`config.mk`:
```
export PLATFORM = ihp-sg13g2
export DESIGN_NAME = transfer_scheduler_flat
export DESIGN_NICKNAME = d
export VERILOG_FILES = /design/src/rtl/transfer_scheduler_if.sv /design/src/rtl/transfer_scheduler.sv /design/src/flat_wrapper.sv
export SDC_FILE = /design/constraint.sdc
export NUM_CORES = 1
export LEC_CHECK = 0
export BUFFER_PORTS_ARGS = -buffer_cell sg13g2_buf_2
export CAP_MARGIN = 10
export CORE_UTILIZATION = 62
export CTS_CLUSTER_SIZE = 7
export DETAILED_ROUTE_END_ITERATION = 12
export PLACE_DENSITY = 0.95
export REMOVE_ABC_BUFFERS = 1
export SLEW_MARGIN = 0
export SYNTH_ARGS = -nofsm -noshare
export SYNTH_HDL_FRONTEND = slang
export SYNTH_SLANG_ARGS = --single-unit
```
`constraint.sdc`:
```
create_clock -name clk -period 3.09 [get_ports clk]
set_clock_uncertainty 0.05 [all_clocks]
set_input_delay 0.1545 -clock clk [delete_from_list [all_inputs] [get_ports clk]]
set_output_delay 0.1545 -clock clk [all_outputs]
set_load 0.05 [all_outputs]
```
`src/rtl/transfer_scheduler_if.sv`:
```
// ---------------------------------------------------------------------------
// transfer_scheduler_if
//
// Purpose : groups the data-path signals between the transfer scheduler, its
//           input FIFO (first-word-fall-through) and the four output FIFOs.
//
// Signals :
//   in_empty        input FIFO empty flag
//   in_data[11:0]   head word of the input FIFO; destination port = in_data[9:8]
//   in_pop          scheduler consumes the head word on this rising edge
//   fill_P0..P3     occupancy of output FIFOs 0..3 (depth 8, values 0..8)
//   out_push[3:0]   one-hot write strobe, one bit per output FIFO
//   out_data[11:0]  word written to the FIFO selected by out_push
//
// Modports:
//   master  scheduler side (drives in_pop, out_push, out_data)
//   slave   FIFO/environment side
// ---------------------------------------------------------------------------
interface transfer_scheduler_if;
    logic        in_empty;
    logic [11:0] in_data;
    logic        in_pop;
    logic [3:0]  fill_P0;
    logic [3:0]  fill_P1;
    logic [3:0]  fill_P2;
    logic [3:0]  fill_P3;
    logic [3:0]  out_push;
    logic [11:0] out_data;

    modport master (
        input  in_empty,
        input  in_data,
        input  fill_P0,
        input  fill_P1,
        input  fill_P2,
        input  fill_P3,
        output in_pop,
        output out_push,
        output out_data
    );

    modport slave (
        output in_empty,
        output in_data,
        output fill_P0,
        output fill_P1,
        output fill_P2,
        output fill_P3,
        input  in_pop,
        input  out_push,
        input  out_data
    );
endinterface

```
`src/rtl/transfer_scheduler.sv`:
```
// ---------------------------------------------------------------------------
// transfer_scheduler
//
// Purpose : moves words from one FWFT input FIFO to four output FIFOs. The
//           destination is in_data[9:8]. Each output port has a hysteresis
//           block flag (set at >= Umbral_alto, cleared at <= Umbral_bajo) and
//           a blocked head stalls all traffic (no reordering). Per-port 5-bit
//           sent counters can be read back through req/idx.
//
// Ports :
//   clk                       rising-edge clock
//   reset                     asynchronous, active-low
//   init                      1 = enter/hold INIT and load thresholds
//   Umbral_alto, Umbral_bajo  almost-full / release thresholds (words)
//   bus                       transfer_scheduler_if.master (FIFO data path)
//   req, idx                  counter read request and index
//   counterValid, counterOut  read response, one cycle after req
//   state                     FSM state (RESET=00, INIT=01, IDLE=10, ACTIVE=11)
//   idle                      1 in IDLE while the input FIFO is empty
//
// Handshake : in_pop is an acknowledge for the head word; the word is
//   consumed on the rising edge where in_pop=1 (only ever with in_empty=0).
//   out_push is a valid-only strobe with no back-pressure: the scheduler never
//   pushes to a port whose block flag is set, and the word appears on
//   out_data exactly one cycle after its pop.
//
// Configuration : define TL_STALL_COUNT_EN to add a saturating stall counter
//   (ACTIVE cycles with a head word present but no pop), read at idx=5.
//   Without it idx=5 reads 0.
// ---------------------------------------------------------------------------
module transfer_scheduler (
    input  logic                        clk,
    input  logic                        reset,
    input  logic                        init,
    input  logic [2:0]                  Umbral_alto,
    input  logic [2:0]                  Umbral_bajo,
    transfer_scheduler_if.master        bus,
    input  logic                        req,
    input  logic [2:0]                  idx,
    output logic                        counterValid,
    output logic [4:0]                  counterOut,
    output logic [1:0]                  state,
    output logic                        idle
);

    typedef enum logic [1:0] {
        ST_RESET  = 2'b00,
        ST_INIT   = 2'b01,
        ST_IDLE   = 2'b10,
        ST_ACTIVE = 2'b11
    } state_t;

    state_t      state_q;
    state_t      state_d;

    logic [2:0]  alto_q;
    logic [2:0]  bajo_q;
    logic [3:0]  blocked_q;
    logic [3:0]  blocked_d;
    logic [3:0]  out_push_q;
    logic [11:0] out_data_q;
    logic [4:0]  cnt_q [4];
    logic [4:0]  cnt_sum;
    logic [4:0]  rd_val;
    logic [4:0]  stall_val;
    logic        pop;
    logic        idle_c;
    logic [1:0]  dest;
    logic [3:0]  fill [4];
    logic [4:0]  eff_fill [4];

    assign dest    = bus.in_data[9:8];
    assign fill[0] = bus.fill_P0;
    assign fill[1] = bus.fill_P1;
    assign fill[2] = bus.fill_P2;
    assign fill[3] = bus.fill_P3;

    // ---------------- FSM: state register ----------------
    always_ff @(posedge clk or negedge reset) begin
        if (!reset) begin
            state_q <= ST_RESET;
        end else begin
            state_q <= state_d;
        end
    end

    // ---------------- FSM: next state ----------------
    always_comb begin
        state_d = state_q;
        if (init) begin
            state_d = ST_INIT;
        end else begin
            case (state_q)
                ST_RESET:  state_d = ST_INIT;
                ST_INIT:   state_d = ST_IDLE;
                ST_IDLE:   if (!bus.in_empty) state_d = ST_ACTIVE;
                ST_ACTIVE: if (bus.in_empty && !pop) state_d = ST_IDLE;
                default:   state_d = ST_RESET;
            endcase
        end
    end

    // ---------------- FSM: outputs ----------------
    // Pop decision uses the registered block flags, so a port that just
    // crossed Umbral_alto is still served for the cycle in which it crossed.
    always_comb begin
        pop    = 1'b0;
        idle_c = 1'b0;
        case (state_q)
            ST_IDLE:   idle_c = bus.in_empty;
            ST_ACTIVE: pop    = !bus.in_empty && !blocked_q[dest];
            default:   ;
        endcase
    end

    assign bus.in_pop = pop;
    assign idle       = idle_c;
    assign state      = state_q;

    // ---------------- thresholds ----------------
    always_ff @(posedge clk or negedge reset) begin
        if (!reset) begin
            alto_q <= 3'd0;
            bajo_q <= 3'd0;
        end else if (init) begin
            alto_q <= Umbral_alto;
            bajo_q <= Umbral_bajo;
        end
    end

    // ---------------- block flags (hysteresis) ----------------
    // The word being pushed this cycle is not yet in fill_Pp, so it is added
    // here to avoid under-counting the FIFO occupancy by one.
    always_comb begin
        for (int p = 0; p < 4; p++) begin
            eff_fill[p]  = {1'b0, fill[p]} + {4'b0000, out_push_q[p]};
            blocked_d[p] = blocked_q[p];
            if (eff_fill[p] >= {2'b00, alto_q}) begin
                blocked_d[p] = 1'b1;
            end else if (eff_fill[p] <= {2'b00, bajo_q}) begin
                blocked_d[p] = 1'b0;
            end
        end
    end

    always_ff @(posedge clk or negedge reset) begin
        if (!reset) begin
            blocked_q <= 4'b0000;
        end else if (state_q == ST_INIT) begin
            blocked_q <= 4'b0000;
        end else begin
            blocked_q <= blocked_d;
        end
    end

    // ---------------- output register (1-cycle latency) ----------------
    // Not gated by state: a word popped just before init still gets pushed.
    always_ff @(posedge clk or negedge reset) begin
        if (!reset) begin
            out_push_q <= 4'b0000;
            out_data_q <= 12'h000;
        end else if (pop) begin
            out_push_q <= 4'b0001 << dest;
            out_data_q <= bus.in_data;
        end else begin
            out_push_q <= 4'b0000;
            out_data_q <= 12'h000;
        end
    end

    assign bus.out_push = out_push_q;
    assign bus.out_data = out_data_q;

    // ---------------- per-port sent counters (wrap at 32) ----------------
    always_ff @(posedge clk or negedge reset) begin
        if (!reset) begin
            for (int p = 0; p < 4; p++) cnt_q[p] <= 5'd0;
        end else if (state_q == ST_INIT) begin
            for (int p = 0; p < 4; p++) cnt_q[p] <= 5'd0;
        end else begin
            for (int p = 0; p < 4; p++) begin
                if (out_push_q[p]) cnt_q[p] <= cnt_q[p] + 5'd1;
            end
        end
    end

    assign cnt_sum = cnt_q[0] + cnt_q[1] + cnt_q[2] + cnt_q[3];

`ifdef TL_STALL_COUNT_EN
    logic [4:0] stall_q;

    always_ff @(posedge clk or negedge reset) begin
        if (!reset) begin
            stall_q <= 5'd0;
        end else if (state_q == ST_INIT) begin
            stall_q <= 5'd0;
        end else if (state_q == ST_ACTIVE && !bus.in_empty && !pop &&
                     stall_q != 5'd31) begin
            stall_q <= stall_q + 5'd1;
        end
    end

    assign stall_val = stall_q;
`else
    assign stall_val = 5'd0;
`endif

    // ---------------- counter read port ----------------
    // Samples the counters before this edge's increment, so a read that
    // coincides with a push returns the pre-increment value.
    always_comb begin
        rd_val = 5'd0;
        case (idx)
            3'd0:    rd_val = cnt_q[0];
            3'd1:    rd_val = cnt_q[1];
            3'd2:    rd_val = cnt_q[2];
            3'd3:    rd_val = cnt_q[3];
            3'd4:    rd_val = cnt_sum;
            3'd5:    rd_val = stall_val;
            default: rd_val = 5'd0;
        endcase
    end

    always_ff @(posedge clk or negedge reset) begin
        if (!reset) begin
            counterValid <= 1'b0;
            counterOut   <= 5'd0;
        end else if (req) begin
            counterValid <= 1'b1;
            counterOut   <= rd_val;
        end else begin
            counterValid <= 1'b0;
            counterOut   <= 5'd0;
        end
    end

endmodule

```
`src/flat_wrapper.sv`:
```
// flat-port wrapper written by rule: the top's interface ports become plain ports
module transfer_scheduler_flat 
  (clk, reset, init, Umbral_alto, Umbral_bajo, req, idx, counterValid, counterOut, state, idle, bus_in_empty, bus_in_data, bus_fill_P0, bus_fill_P1, bus_fill_P2, bus_fill_P3, bus_in_pop, bus_out_push, bus_out_data);
  transfer_scheduler_if bus_i ();
  input  logic clk;
  input  logic reset;
  input  logic init;
  input  logic [2:0] Umbral_alto;
  input  logic [2:0] Umbral_bajo;
  input  logic req;
  input  logic [2:0] idx;
  output logic counterValid;
  output logic [4:0] counterOut;
  output logic [1:0] state;
  output logic idle;
  input wire logic [$bits(bus_i.in_empty)-1:0] bus_in_empty;
  input wire logic [$bits(bus_i.in_data)-1:0] bus_in_data;
  input wire logic [$bits(bus_i.fill_P0)-1:0] bus_fill_P0;
  input wire logic [$bits(bus_i.fill_P1)-1:0] bus_fill_P1;
  input wire logic [$bits(bus_i.fill_P2)-1:0] bus_fill_P2;
  input wire logic [$bits(bus_i.fill_P3)-1:0] bus_fill_P3;
  output wire logic [$bits(bus_i.in_pop)-1:0] bus_in_pop;
  output wire logic [$bits(bus_i.out_push)-1:0] bus_out_push;
  output wire logic [$bits(bus_i.out_data)-1:0] bus_out_data;
  assign bus_i.in_empty = bus_in_empty;
  assign bus_i.in_data = bus_in_data;
  assign bus_i.fill_P0 = bus_fill_P0;
  assign bus_i.fill_P1 = bus_fill_P1;
  assign bus_i.fill_P2 = bus_fill_P2;
  assign bus_i.fill_P3 = bus_fill_P3;
  assign bus_in_pop = bus_i.in_pop;
  assign bus_out_push = bus_i.out_push;
  assign bus_out_data = bus_i.out_data;
  transfer_scheduler u_core (.clk(clk), .reset(reset), .init(init), .Umbral_alto(Umbral_alto), .Umbral_bajo(Umbral_bajo), .bus(bus_i), .req(req), .idx(idx), .counterValid(counterValid), .counterOut(counterOut), .state(state), .idle(idle));
endmodule
```
==> results of run 1 <==
-- sequential cells by signal, summed over array words and instances (netlist names) --
register             count
u_core.bus.out_data     12
u_core.cnt_q            20
u_core.counterOut        5
u_core.alto_q            3
u_core.state             2
u_core.counterValid      1
u_core.blocked_q         4
u_core.bajo_q            3
u_core.bus.out_push      4
-- cells by family (layout without fill, tap and decap cells) --
kind of cell / Yosys count / in the layout / share of synthesized area [%]
muxes: 13 / 13 / 5.21
buffers and inverters: 50 / 128 / 10.0
AOI/OAI and AO/OA: 81 / 81 / 12.9
xor gates and xnor gates: 44 / 44 / 9.92
DFF: 54 / 54 / 41.1
and+or+nand+nor: 156 / 156 / 20.9
-- per-layer routing --
layer	vias to the layer above	track usage (%)	share of wire [%]
Metal1	1547	-	-
Metal2	1350	23.3	53
Metal3	166	12.2	40
Metal4	2	0.245	6.8
Metal5	-	0	0.21
-- critical path, delay by kind of cell (launching register included) --
family | cells | cell delay, ns
xor gates and xnor gates | 2 | 0.37
and+or+nand+nor | 4 | 0.55
buffers and inverters | 1 | 0.21
DFF | 1 | 0.28
AOI/OAI and AO/OA | 1 | 0.19
muxes | 1 | 0.20
-- how the worst max path moves through the flow --
stage                         start              endpoint  slack (ns)  cells past startpoint
floorplan           u_core.cnt_q[6]  u_core.counterOut[3]        1.34                      8
global placement    u_core.cnt_q[6]  u_core.counterOut[3]        1.30                      9
detailed placement  u_core.cnt_q[6]  u_core.counterOut[3]        1.17                      9
CTS                 u_core.cnt_q[6]  u_core.counterOut[3]        1.16                      9
global route        u_core.cnt_q[6]  u_core.counterOut[3]        0.96                      9
finish              u_core.cnt_q[6]  u_core.counterOut[3]        1.13                      9
-- cell usage in the layout (no fill, tap or decap), types with 13 or more instances in the layout --
master            n
sg13g2_nand2_1   25
sg13g2_buf_1     22
sg13g2_nor2_1    49
sg13g2_o21ai_1   36
sg13g2_nor2b_1   13
sg13g2_inv_1     23
sg13g2_dfrbpq_1  54
sg13g2_xnor2_1   36
sg13g2_and2_1    22
sg13g2_buf_2     67
sg13g2_a21oi_1   20
-- cell type report --
| type | count | area, sq um |
|---|---|---|
| Inverter | 21 | 114 |
| Multi-Input combinational cell | 294 | 3150 |
| Clock buffer | 9 | 131 |
| Sequential cell | 54 | 2650 |
| Fill cell | 430 | 3020 |
| Timing Repair Buffer | 96 | 882 |
| Clock inverter | 2 | 10.9 |
-- repair_timing --
item                                    CTS  global route
endpoints found under the hold margin     1             6
endpoints found under the setup margin    0             0
hold buffers                              1             6
-- per-stage QoR --
| step | cell area, sq um | std cells | utilization (%) | setup WS, ns | hold slack [ns] |
|---|---|---|---|---|---|
| after floorplan | 5910 | 369 | - | 1.34 | 0.137 |
| after CTS | 6830 | 470 | 68.7 | 1.16 | 0.00725 |
| after detailed placement | 6680 | 458 | 67.1 | 1.17 | 0.227 |
| after global placement | 6680 | 458 | 67.1 | 1.30 | 0.224 |
| final | 6930 | 476 | 69.7 | 1.13 | 0.0244 |
| after global routing | 6930 | 476 | 69.7 | 0.962 | -0.00149 |
-- power groups by stage --
stage          sequential [mW]  clock [mW]  combinational, mW
4_1_cts                  0.984       0.256              0.168
3_3_place_gp             0.997           0              0.157
3_5_place_dp             0.997           0              0.166
6_report                 0.985       0.249              0.175
2_1_floorplan             1.01           0             0.0780
5_1_grt                  0.985       0.283              0.192
==> impl_results.md, run 1 <==
- Number of antenna violations at the first check in global routing: 0
- Tap Cells: 0
- Req. time, crit path: 3.15 ns
- Slowest CP cell: sg13g2_dfrbpq_1
- Largest voltage drop on the vdd net: 0.00279 V
- Overall power: 1.41 mW
- Amount of wire on Metal3 after detailed routing: 4810 um
- Post-synth top area share: 41.1%
- Crit-path cells: xnor2_1 -> xnor2_1 -> mux2_1 -> o21ai_1 -> buf_1 -> nor3_2 -> or4_1 -> or4_1 -> nand3_1
- DRC violations left: 0
- Final weighted congestion in routability-driven placement: 0.561
- Flops & latches, synth: 54
- Number of CTS-inserted buffers: 9
- Most repeated cell in the gate-level netlist after synthesis: sg13g2_dfrbpq_1
- Setup crit end kind: flip-flop
- Period utilisation layout: 63.3%
- First drt pass iteration count: 5
- Start of the worst register-to-register path: u_core.cnt_q[6]
- Run status: finished clean
- Largest net degree at the start of global routing: 9
- Max-cap viol count: 0
- Crit path DAT: 2.02 ns
- DRC marker count from the first detailed-route iteration: 248
- Area of the core: 9950 sq um
- Avg Vias per Cell: 6.44
- Top post-synthesis cells by count: sg13g2_dfrbpq_1 (54), sg13g2_nor2_1 (49), sg13g2_o21ai_1 (36), sg13g2_xnor2_1 (36), sg13g2_nand2_1 (25)
- Aggregate global routing overflow: 0
- Dominant synthesized flop cell: sg13g2_dfrbpq_1
- Io pins: 68
- Post-Synthesis Cells: 398
- Worst Hold Path EP: u_core.bus.out_push[0]
- Die Height: 137 um
- Die Footprint: 18700 sq um
- Internal reg-to-reg setup slack: 1.13 ns
- Worst-margin pin slew: 0.271 ns
- Pins over their fanout limit: 0
- Number of stages on the worst hold path: 2
- Final number of max-transition violations: 0
- Type of the worst min-delay path: in -> reg
- Buffer cell driving the clock tree root: sg13g2_buf_4
- Start point of the worst min-delay path: bus_in_data[9]
- WL per Instance: 25.1 um
- Final setup fails: 0
- Worst-path maximum fanout: 7
- Die X: 137 um
- Static leakage: 237 nW
- Clock latency reported for the late side of the worst-skew pair: 0.23 ns
- Final critical-path required period: 1.96 ns
- Worst-case clock buffer depth: 2
- Headroom to the max-slew limit: 89.2%
- CTS clk-pin slew, worst paths: 0.05 ns
- Largest stage delay on the critical path: 0.28 ns
- Total power divided by cell area: 203 nW/um^2
- Number of setup buffers added after CTS: 0
- Fraction of layout cells with a size suffix above 1: 16.8%
- Sum of Metal4 wire segment lengths after detailed routing: 818 um
- Number of nets still failing antenna checks after routing: 0
- Cell types occupying the most area after synthesis: sg13g2_dfrbpq_1 (41%), sg13g2_xnor2_1 (8.1%), sg13g2_nor2_1 (5.5%)
- Crit Reg-Reg Endpoint: u_core.counterOut[3]
- Net switching power: 0.254 mW
- Count of input and output buffers: 67
- DP Wirelength: 9530 um
- Cell type with the largest total area after synthesis: sg13g2_dfrbpq_1
- Synthesis Warnings: 1
- Count of inserted antenna diode cells: 0
- Final routed wirelength across all metal layers: 12000 um
- Synth Cell Area: 6440 sq um
- CTS H-Tree Depth: 3
- Unique masters post-synth: 32
- Starting Density: 64.7%
- Routed length on Metal2: 6310 um
- Clock tree from TritonCTS: done
- Total count of hold-check failures in the final report: 0
- Internal power: 1.15 mW
- Setup repair after global routing missed its margin: false
- Via count of the first global-routing pass: 2967
- Clk network pwr share: 17.7%
- Peak clock frequency supported by timing: 511 MHz
- Final-stage net count: 518
- Global-route wire length before repair: 18900 um
- Length in cells of the worst reg-to-reg path: 9
- Fraction of the yosys area taken by sequential cells: 41.1%
- Worst setup path class: reg -> reg
- Layout Area Growth over Synthesis: 7.66%
- Proportion of total power due to net switching: 18.1%
- Sequential power share: 69.9%
- # rows: 26
- Combined global-route utilization of all metal layers: 8.56%
- Startpoint class of the critical path: flip-flop
- Syn avg cell area: 16.2 sq um
- Combinational group share of total power: 12.4%
- Via count: 3065
- Number of gates given a new drive strength after cts: 0
- Clock sinks: 54
- Setup TNS: 0 ns
(Power assumes the default switching activity.)
==> inputs of run 2 (changes only) <==
--- a/config.mk
+++ b/config.mk
@@ -5,12 +5,13 @@
 export SDC_FILE = /design/constraint.sdc
 export NUM_CORES = 1
 export LEC_CHECK = 0
+export ABC_AREA = 1
 export BUFFER_PORTS_ARGS = -buffer_cell sg13g2_buf_2
 export CAP_MARGIN = 10
-export CORE_UTILIZATION = 62
+export CORE_UTILIZATION = 50
 export CTS_CLUSTER_SIZE = 7
 export DETAILED_ROUTE_END_ITERATION = 12
-export PLACE_DENSITY = 0.95
+export PLACE_DENSITY = 0.89
 export REMOVE_ABC_BUFFERS = 1
 export SLEW_MARGIN = 0
 export SYNTH_ARGS = -nofsm -noshare
==> constraint.sdc (replaced) <==
create_clock -name clk -period 1.6 [get_ports clk]
set_clock_uncertainty 0.05 [all_clocks]
set_input_delay 0.08 -clock clk [delete_from_list [all_inputs] [get_ports clk]]
set_output_delay 0.08 -clock clk [all_outputs]
set_load 0.05 [all_outputs]
==> run 2 against run 1 <==
Compared with the run above: global-route usage fell by 0.38 points; critical path type unchanged; setup slack got worse by 1.0 ns; final cell count rose by 5.7%; synthesized cell count fell by 3.5%; non-clock buffer count rose by 16; largest power group unchanged; combinational power rose by 65%.
==> impl_results.md, run 2 <==
- Worst-case clock buffer depth: 2 (unchanged)
- Crit-path cells: nand2_1 -> nand3_1 -> nand2_2 -> nor2_1 -> inv_1 -> nand3_1 -> nand3_1 -> o21ai_1 -> nand2_2 -> nand3_1 -> nand3_1 -> a21oi_1
- CTS H-Tree Depth: 3 (unchanged)
- Area of the core: 10600 sq um (+6.3%)
- Unique masters post-synth: 24 (-25%)
- Tap Cells: 0 (unchanged)
- Final weighted congestion in routability-driven placement: 0.542 (-3.4%)
- Most frequent cells in the layout: sg13g2_buf_2 (67), sg13g2_inv_1 (60), sg13g2_dfrbpq_1 (54), sg13g2_nor2_1 (51), sg13g2_nand2_1 (48)
- Post-Synthesis Cells: 384 (-3.5%)
- Final setup fails: 0 (unchanged)
- Period utilisation layout: 91.6% (+28 points)
- DRC marker count from the first detailed-route iteration: 196 (-21%)
- Top post-synthesis cells by count: sg13g2_inv_1 (58), sg13g2_dfrbpq_1 (54), sg13g2_nor2_1 (51), sg13g2_nand2_1 (48), sg13g2_nor3_1 (28)
- Die X: 139 um (+1.8%)
- Number of CTS-inserted buffers: 9 (unchanged)
- Worst Slack Setup Final: 0.135 ns (-0.998 ns)
- Flops & latches, synth: 54 (unchanged)
- Largest net degree at the start of global routing: 9 (unchanged)
- Largest stage delay on the critical path: 0.24 ns (-0.04 ns)
- Placement-stage worst setup slack: 0.150 ns (-1.02 ns)
- Combined global-route utilization of all metal layers: 8.17% (-0.38 points)
- Clock sinks: 54 (unchanged)
- Peak clock frequency supported by timing: 683 MHz (+34%)
- DP Wirelength: 8390 um (-12%)
- Die Height: 139 um (+1.8%)
- Worst setup path class: reg -> reg
- Clock tree from TritonCTS: done
- Syn avg cell area: 14.2 sq um (-12%)
- Layout Area Growth over Synthesis: 23.6%
- Final number of max-transition violations: 0 (unchanged)
- Clk network pwr share: 18.3% (+0.6 points)
- Hold slack final: 0.0396 ns (+0.0151 ns)
- Final critical-path required period: 1.47 ns (-0.492 ns)
- First drt pass iteration count: 4 (-1)
- Aggregate global routing overflow: 0 (unchanged)
- DRC violations left: 0 (unchanged)
- Post-synth top area share: 48.6% (+7.5 points)
- Sum of Metal4 wire segment lengths after detailed routing: 819 um (+0.12%)
- Combinational group share of total power: 10.8% (-1.6 points)
- Crit path DAT: 1.52 ns (-0.50 ns)
- Via count of the first global-routing pass: 2837 (-4.4%)
- Dominant synthesized flop cell: sg13g2_dfrbpq_1
- Cell types occupying the most area after synthesis: sg13g2_dfrbpq_1 (49%), sg13g2_nor2_1 (6.8%), sg13g2_nand2_1 (6.4%)
- Buffers and inverters on the worst path: 1 (unchanged)
- Synth Cell Area: 5440 sq um (-15%)
- Startpoint class of the critical path: flip-flop
- Proportion of total power due to net switching: 17.4% (-0.66 points)
- Avg Vias per Cell: 5.84 (-9.4%)
- Starting Density: 51.4% (-13 points)
- Count of input and output buffers: 67 (unchanged)
- Cell type with the largest total area after synthesis: sg13g2_dfrbpq_1
- Amount of wire on Metal3 after detailed routing: 4590 um (-4.5%)
- Most repeated cell in the gate-level netlist after synthesis: sg13g2_inv_1
- Setup TNS: 0 ns (unchanged)
- Via count: 2936 (-4.2%)
- Global-route wire length before repair: 17900 um (-5.3%)
- Static leakage: 287 nW (+21%)
- Top register by number of flip-flops: u_core.cnt_q
- Number of antenna violations at the first check in global routing: 0 (unchanged)
- Headroom to the max-slew limit: 83.3% (-5.9 points)
- Io pins: 68 (unchanged)
- Number of nets still failing antenna checks after routing: 0 (unchanged)
- Fraction of layout cells with a size suffix above 1: 16.3% (-0.50 points)
- Total count of hold-check failures in the final report: 0 (unchanged)
- Dominant delay contributor by cell family on the critical path: simple AND/OR/NAND/NOR gates
- Commonest non-fill, non-tap cell in the layout: sg13g2_buf_2
- Routed length on Metal2: 5790 um (-8.1%)
- Worst-margin pin slew: 0.419 ns (+0.148 ns)
- Largest voltage drop on the vdd net: 0.00456 V (+63%)
- Internal power: 2.21 mW (+91%)
- Total power divided by cell area: 397 nW/um^2 (+95%)
- Buffer cell driving the clock tree root: sg13g2_buf_4
- CTS clk-pin slew, worst paths: 0.05 ns (about the same)
- Req. time, crit path: 1.66 ns (-1.49 ns)
- Synthesis Warnings: 1 (unchanged)
- Slowest CP cell: sg13g2_dfrbpq_1
- Number of flip-flops under the largest register name: 20 (unchanged)
- Type of the worst min-delay path: in -> reg
- Final routed wirelength across all metal layers: 11200 um (-6.0%)
- Top cell by count, worst path: sg13g2_nand3_1
- Setup crit end kind: flip-flop
- Fraction of the yosys area taken by sequential cells: 48.6% (+7.5 points)
- WL per Instance: 22.3 um (-11%)
- # rows: 27 (+3.8%)
- Die Footprint: 19400 sq um (+3.6%)
- Pins over their fanout limit: 0 (unchanged)
- Final-stage net count: 545 (+5.2%)
- Worst-path maximum fanout: 5 (-2)
- Run status: finished clean
- Net switching power: 0.465 mW (+83%)
- Sequential power share: 70.9% (+1.0 points)
- Clock latency reported for the late side of the worst-skew pair: 0.23 ns (about the same)
- Max-cap viol count: 0 (unchanged)
- Number of gates given a new drive strength after cts: 0 (unchanged)
- Count of inserted antenna diode cells: 0 (unchanged)
[run 2: cell count changes in the layout (fill, tap and decap cells not counted), sizes merged, moves of 6 or more]
cell,delta
inv,+39
nand2,+24
nor3,+22
dlygate4sd3,+19
xnor2,-19
and2,-16
o21ai,-12
a22oi,+7
mux2,-7
a221oi,-6
nand4,-6
[run 2: worst reg2reg max path, delay by kind of cell (launching register included)]
kind	cells	stage delay, ns
compound gates	2	0.25
simple gates	9	0.75
flops	1	0.24
buf+inv	1	0.04
[run 2: final timing paths]
kind                                       start                   end  slack [ns]  depth (start not counted)
worst max-delay path             u_core.cnt_q[1]  u_core.counterOut[4]        0.13                         12
worst min-delay path              bus_fill_P0[2]   u_core.blocked_q[0]        0.04                          3
worst max register to register   u_core.cnt_q[1]  u_core.counterOut[4]        0.13                         12
worst min register to register  u_core.cnt_q[13]      u_core.cnt_q[13]        0.28                          2
max in group asynchronous                  reset  u_core.counterOut[4]        0.58                          4
min in group asynchronous                  reset      u_core.alto_q[1]        0.38                          2
[run 2: power by group through the flow]
stage               clock, mW  sequential [mW]  combinational [mW]
floorplan                   0             1.94               0.107
global placement            0             1.92               0.233
detailed placement          0             1.92               0.240
CTS                     0.499             1.89               0.282
global route            0.552             1.90               0.317
finish                  0.489             1.89               0.289
[run 2: stage by stage]
step	power (mW)	instance area, sq um	util, %	cells
6_report	2.67	6730	63.6	503
3_3_place_gp	2.15	6130	57.9	462
2_1_floorplan	2.04	5410	-	380
3_5_place_dp	2.16	6130	57.9	462
5_1_grt	2.76	6730	63.6	503
4_1_cts	2.68	6700	63.3	499
[run 2: final cells by class]
cell class	instances	area (sq um)
Fill cell	505	3860
Sequential cell	54	2650
Multi-Input combinational cell	266	2440
Timing Repair Buffer	112	1170
Inverter	60	330
Clock buffer	9	131
Clock inverter	2	10.9
[run 2: what timing repair did]
action | CTS | global route
hold buffers | 26 | 0
setup endpoints to repair | 0 | 1
setup buffers | 0 | 4
hold endpoints to repair | 26 | 0
[run 2: cell families after synthesis]
kind of cell	synth area share (%)
mux	0.333
compound gates	12.2
buf+inv	6.60
flops	48.6
xor+xnor	5.60
simple gates	26.7
[run 2: per-layer routing]
metal	global-route usage (%)	vias to the layer above	part of all wire, %
Metal4	0	2	7.3
Metal2	22.2	1247	52
Metal5	0	-	0.27
Metal1	-	1531	-
Metal3	11.8	156	41
==> inputs of run 3 (changes only) <==
--- a/config.mk
+++ b/config.mk
@@ -11,7 +11,7 @@
 export CORE_UTILIZATION = 50
 export CTS_CLUSTER_SIZE = 7
 export DETAILED_ROUTE_END_ITERATION = 12
-export PLACE_DENSITY = 0.89
+export PLACE_DENSITY = 0.78
 export REMOVE_ABC_BUFFERS = 1
 export SLEW_MARGIN = 0
 export SYNTH_ARGS = -nofsm -noshare
==> run 3 against run 2 <==
Compared with the run above: setup slack better by 0.028 ns; wire length down 6.4%; combinational power fell by 4%; cell area decreased by 1.1%; non-clock buffer count down 5; sequential cell count did not move; clock-buffer cell count unchanged; sequential share of layout area is 0.43 points higher; register-to-register slack better by 0.03 ns.
==> impl_results.md, run 3 (synthesis results as in run 2) <==
- Run status: finished clean
- Die X: 139 um (unchanged)
- DRC violations left: 0 (unchanged)
- DP Wirelength: 8350 um (-0.57%)
- Number of gates given a new drive strength after cts: 0 (unchanged)
- Static leakage: 286 nW (-0.32%)
- Area of the core: 10600 sq um (unchanged)
- Fraction of layout cells with a size suffix above 1: 16.5% (+0.16 points)
- Type of the worst min-delay path: in -> reg
- Period utilisation layout: 89.8% (-1.7 points)
- Headroom to the max-slew limit: 84.4% (+1.1 points)
- Final number of max-transition violations: 0 (unchanged)
- Aggregate global routing overflow: 0 (unchanged)
- Startpoint class of the critical path: flip-flop
- Via count: 2846 (-3.1%)
- Via count of the first global-routing pass: 2819 (-0.63%)
- Total power divided by cell area: 400 nW/um^2 (+0.75%)
- Tap Cells: 0 (unchanged)
- Clock sinks: 54 (unchanged)
- CTS clk-pin slew, worst paths: 0.05 ns (about the same)
- Clock tree from TritonCTS: done
- Pins over their fanout limit: 0 (unchanged)
- Total count of hold-check failures in the final report: 0 (unchanged)
- Launch point of the critical path: u_core.cnt_q[1]
- Io pins: 68 (unchanged)
- Max-cap viol count: 0 (unchanged)
- Setup crit end kind: flip-flop
- Start of the worst register-to-register path: u_core.cnt_q[1]
- Peak clock frequency supported by timing: 696 MHz (+1.9%)
- Commonest non-fill, non-tap cell in the layout: sg13g2_buf_2
- Final routed wirelength across all metal layers: 10500 um (-6.4%)
- Setup repair after global routing missed its margin: false
- Req. time, crit path: 1.66 ns (about the same)
- CTS H-Tree Depth: 3 (unchanged)
- Top register by number of flip-flops: u_core.cnt_q
- Placement-stage worst setup slack: 0.157 ns (+0.00759 ns)
- # rows: 27 (unchanged)
- Worst Slack Setup Final: 0.163 ns (+0.0278 ns)
- Worst-path maximum fanout: 5 (unchanged)
- Die Footprint: 19400 sq um (unchanged)
- Number of placed instances, taps included: 463 (+0.22%)
- Worst-case clock buffer depth: 2 (unchanged)
- Number of antenna violations at the first check in global routing: 0 (unchanged)
- Final-stage net count: 540 (-0.92%)
- First drt pass iteration count: 6 (+2)
- Final setup fails: 0 (unchanged)
- Combined global-route utilization of all metal layers: 7.60% (-0.57 points)
- Worst-margin pin slew: 0.391 ns (-0.0280 ns)
- Hold slack final: 0.0473 ns (+0.00772 ns)
- Global-route wire length before repair: 17100 um (-4.6%)
- DRC marker count from the first detailed-route iteration: 134 (-32%)
- Die Height: 139 um (unchanged)
- Number of CTS-inserted buffers: 9 (unchanged)
- Final critical-path required period: 1.44 ns (-0.0278 ns)
- Starting Density: 51.4% (unchanged)
- Filler cell count: 535 (+5.9%)
- Final weighted congestion in routability-driven placement: 0.557 (+2.7%)
- Buffer cell driving the clock tree root: sg13g2_buf_4
- Non-Filler Instances: 498 (-0.99%)
- WL per Instance: 21.1 um (-5.5%)
- Avg Vias per Cell: 5.71 (-2.1%)
- Layout Area Growth over Synthesis: 22.2%
- Number of nets still failing antenna checks after routing: 0 (unchanged)
- Count of input and output buffers: 67 (unchanged)
- Count of inserted antenna diode cells: 0 (unchanged)
- Start point of the worst min-delay path: bus_fill_P0[2]
- Largest voltage drop on the vdd net: 0.00351 V (-23%)
- Largest net degree at the start of global routing: 9 (unchanged)
- Worst setup path class: reg -> reg
- Crit path DAT: 1.50 ns (-0.02 ns)
- Setup TNS: 0 ns (unchanged)
- Clock latency reported for the late side of the worst-skew pair: 0.23 ns (about the same)
- Most frequent cells in the layout: sg13g2_buf_2 (67), sg13g2_inv_1 (60), sg13g2_dfrbpq_1 (54), sg13g2_nor2_1 (51), sg13g2_nand2_1 (48)
- Post-Route Utilization: 62.9% (-0.69 points)
- Number of flip-flops under the largest register name: 20 (unchanged)
run 3: layer usage:
metal / vias up / wire, um / GRT usage, %
Metal1: 1521 / - / -
Metal5: - / 0 / 0
Metal4: 0 / 563 / 0.0961
Metal3: 99 / 4470 / 11.4
Metal2: 1226 / 5490 / 20.0
run 3: metrics by stage:
step           area (sq um)  power [mW]
3_3_place_gp           6140        2.15
2_1_floorplan          5410        2.04
5_1_grt                6650        2.76
3_5_place_dp           6140        2.16
6_report               6650        2.66
4_1_cts                6620        2.67
run 3: path summary, 6_finish.rpt:
kind	slack, ns	to	depth (start not counted)
setup / recovery	0.16	u_core.counterOut[4]	12
hold / removal	0.05	u_core.blocked_q[0]	3
setup reg to reg	0.16	u_core.counterOut[4]	12
hold reg to reg	0.28	u_core.cnt_q[13]	2
max in group asynchronous	0.59	u_core.counterValid	4
min in group asynchronous	0.39	u_core.alto_q[0]	2
run 3: worst max-delay path: stages (launching register included):
cell	delay (ns)
sg13g2_dfrbpq_1	0.25
sg13g2_nand2_1	0.09
sg13g2_nand3_1	0.08
sg13g2_nand2_2	0.07
sg13g2_nor2_1	0.09
sg13g2_inv_1	0.05
sg13g2_nand3_1	0.05
sg13g2_nand3_1	0.12
sg13g2_o21ai_1	0.16
sg13g2_nand2_2	0.09
sg13g2_nand3_1	0.05
sg13g2_nand3_1	0.08
sg13g2_a21oi_1	0.07
run 3: timing repair:
item	4_1_cts	5_1_grt
setup buffers	0	2
hold buffers	21	1
hold endpoints to repair	23	3
endpoints found under the setup margin	0	1
run 3: where the power goes:
part,internal [mW],total [mW],switching (mW)
clock,0.211,0.492,0.280
sequential,1.87,1.89,0.0263
combinational,0.121,0.277,0.156
total,2.20,2.66,0.462
run 3: area by class of cell:
cell class	instances	area [sq um]	area share, %
timing repair buffer	107	1100	16.5
multi-input combinational	266	2440	36.7
inverter	60	330	4.96
clock inverter	2	10.9	0.164
clock buffer	9	131	1.96
sequential	54	2650	39.8
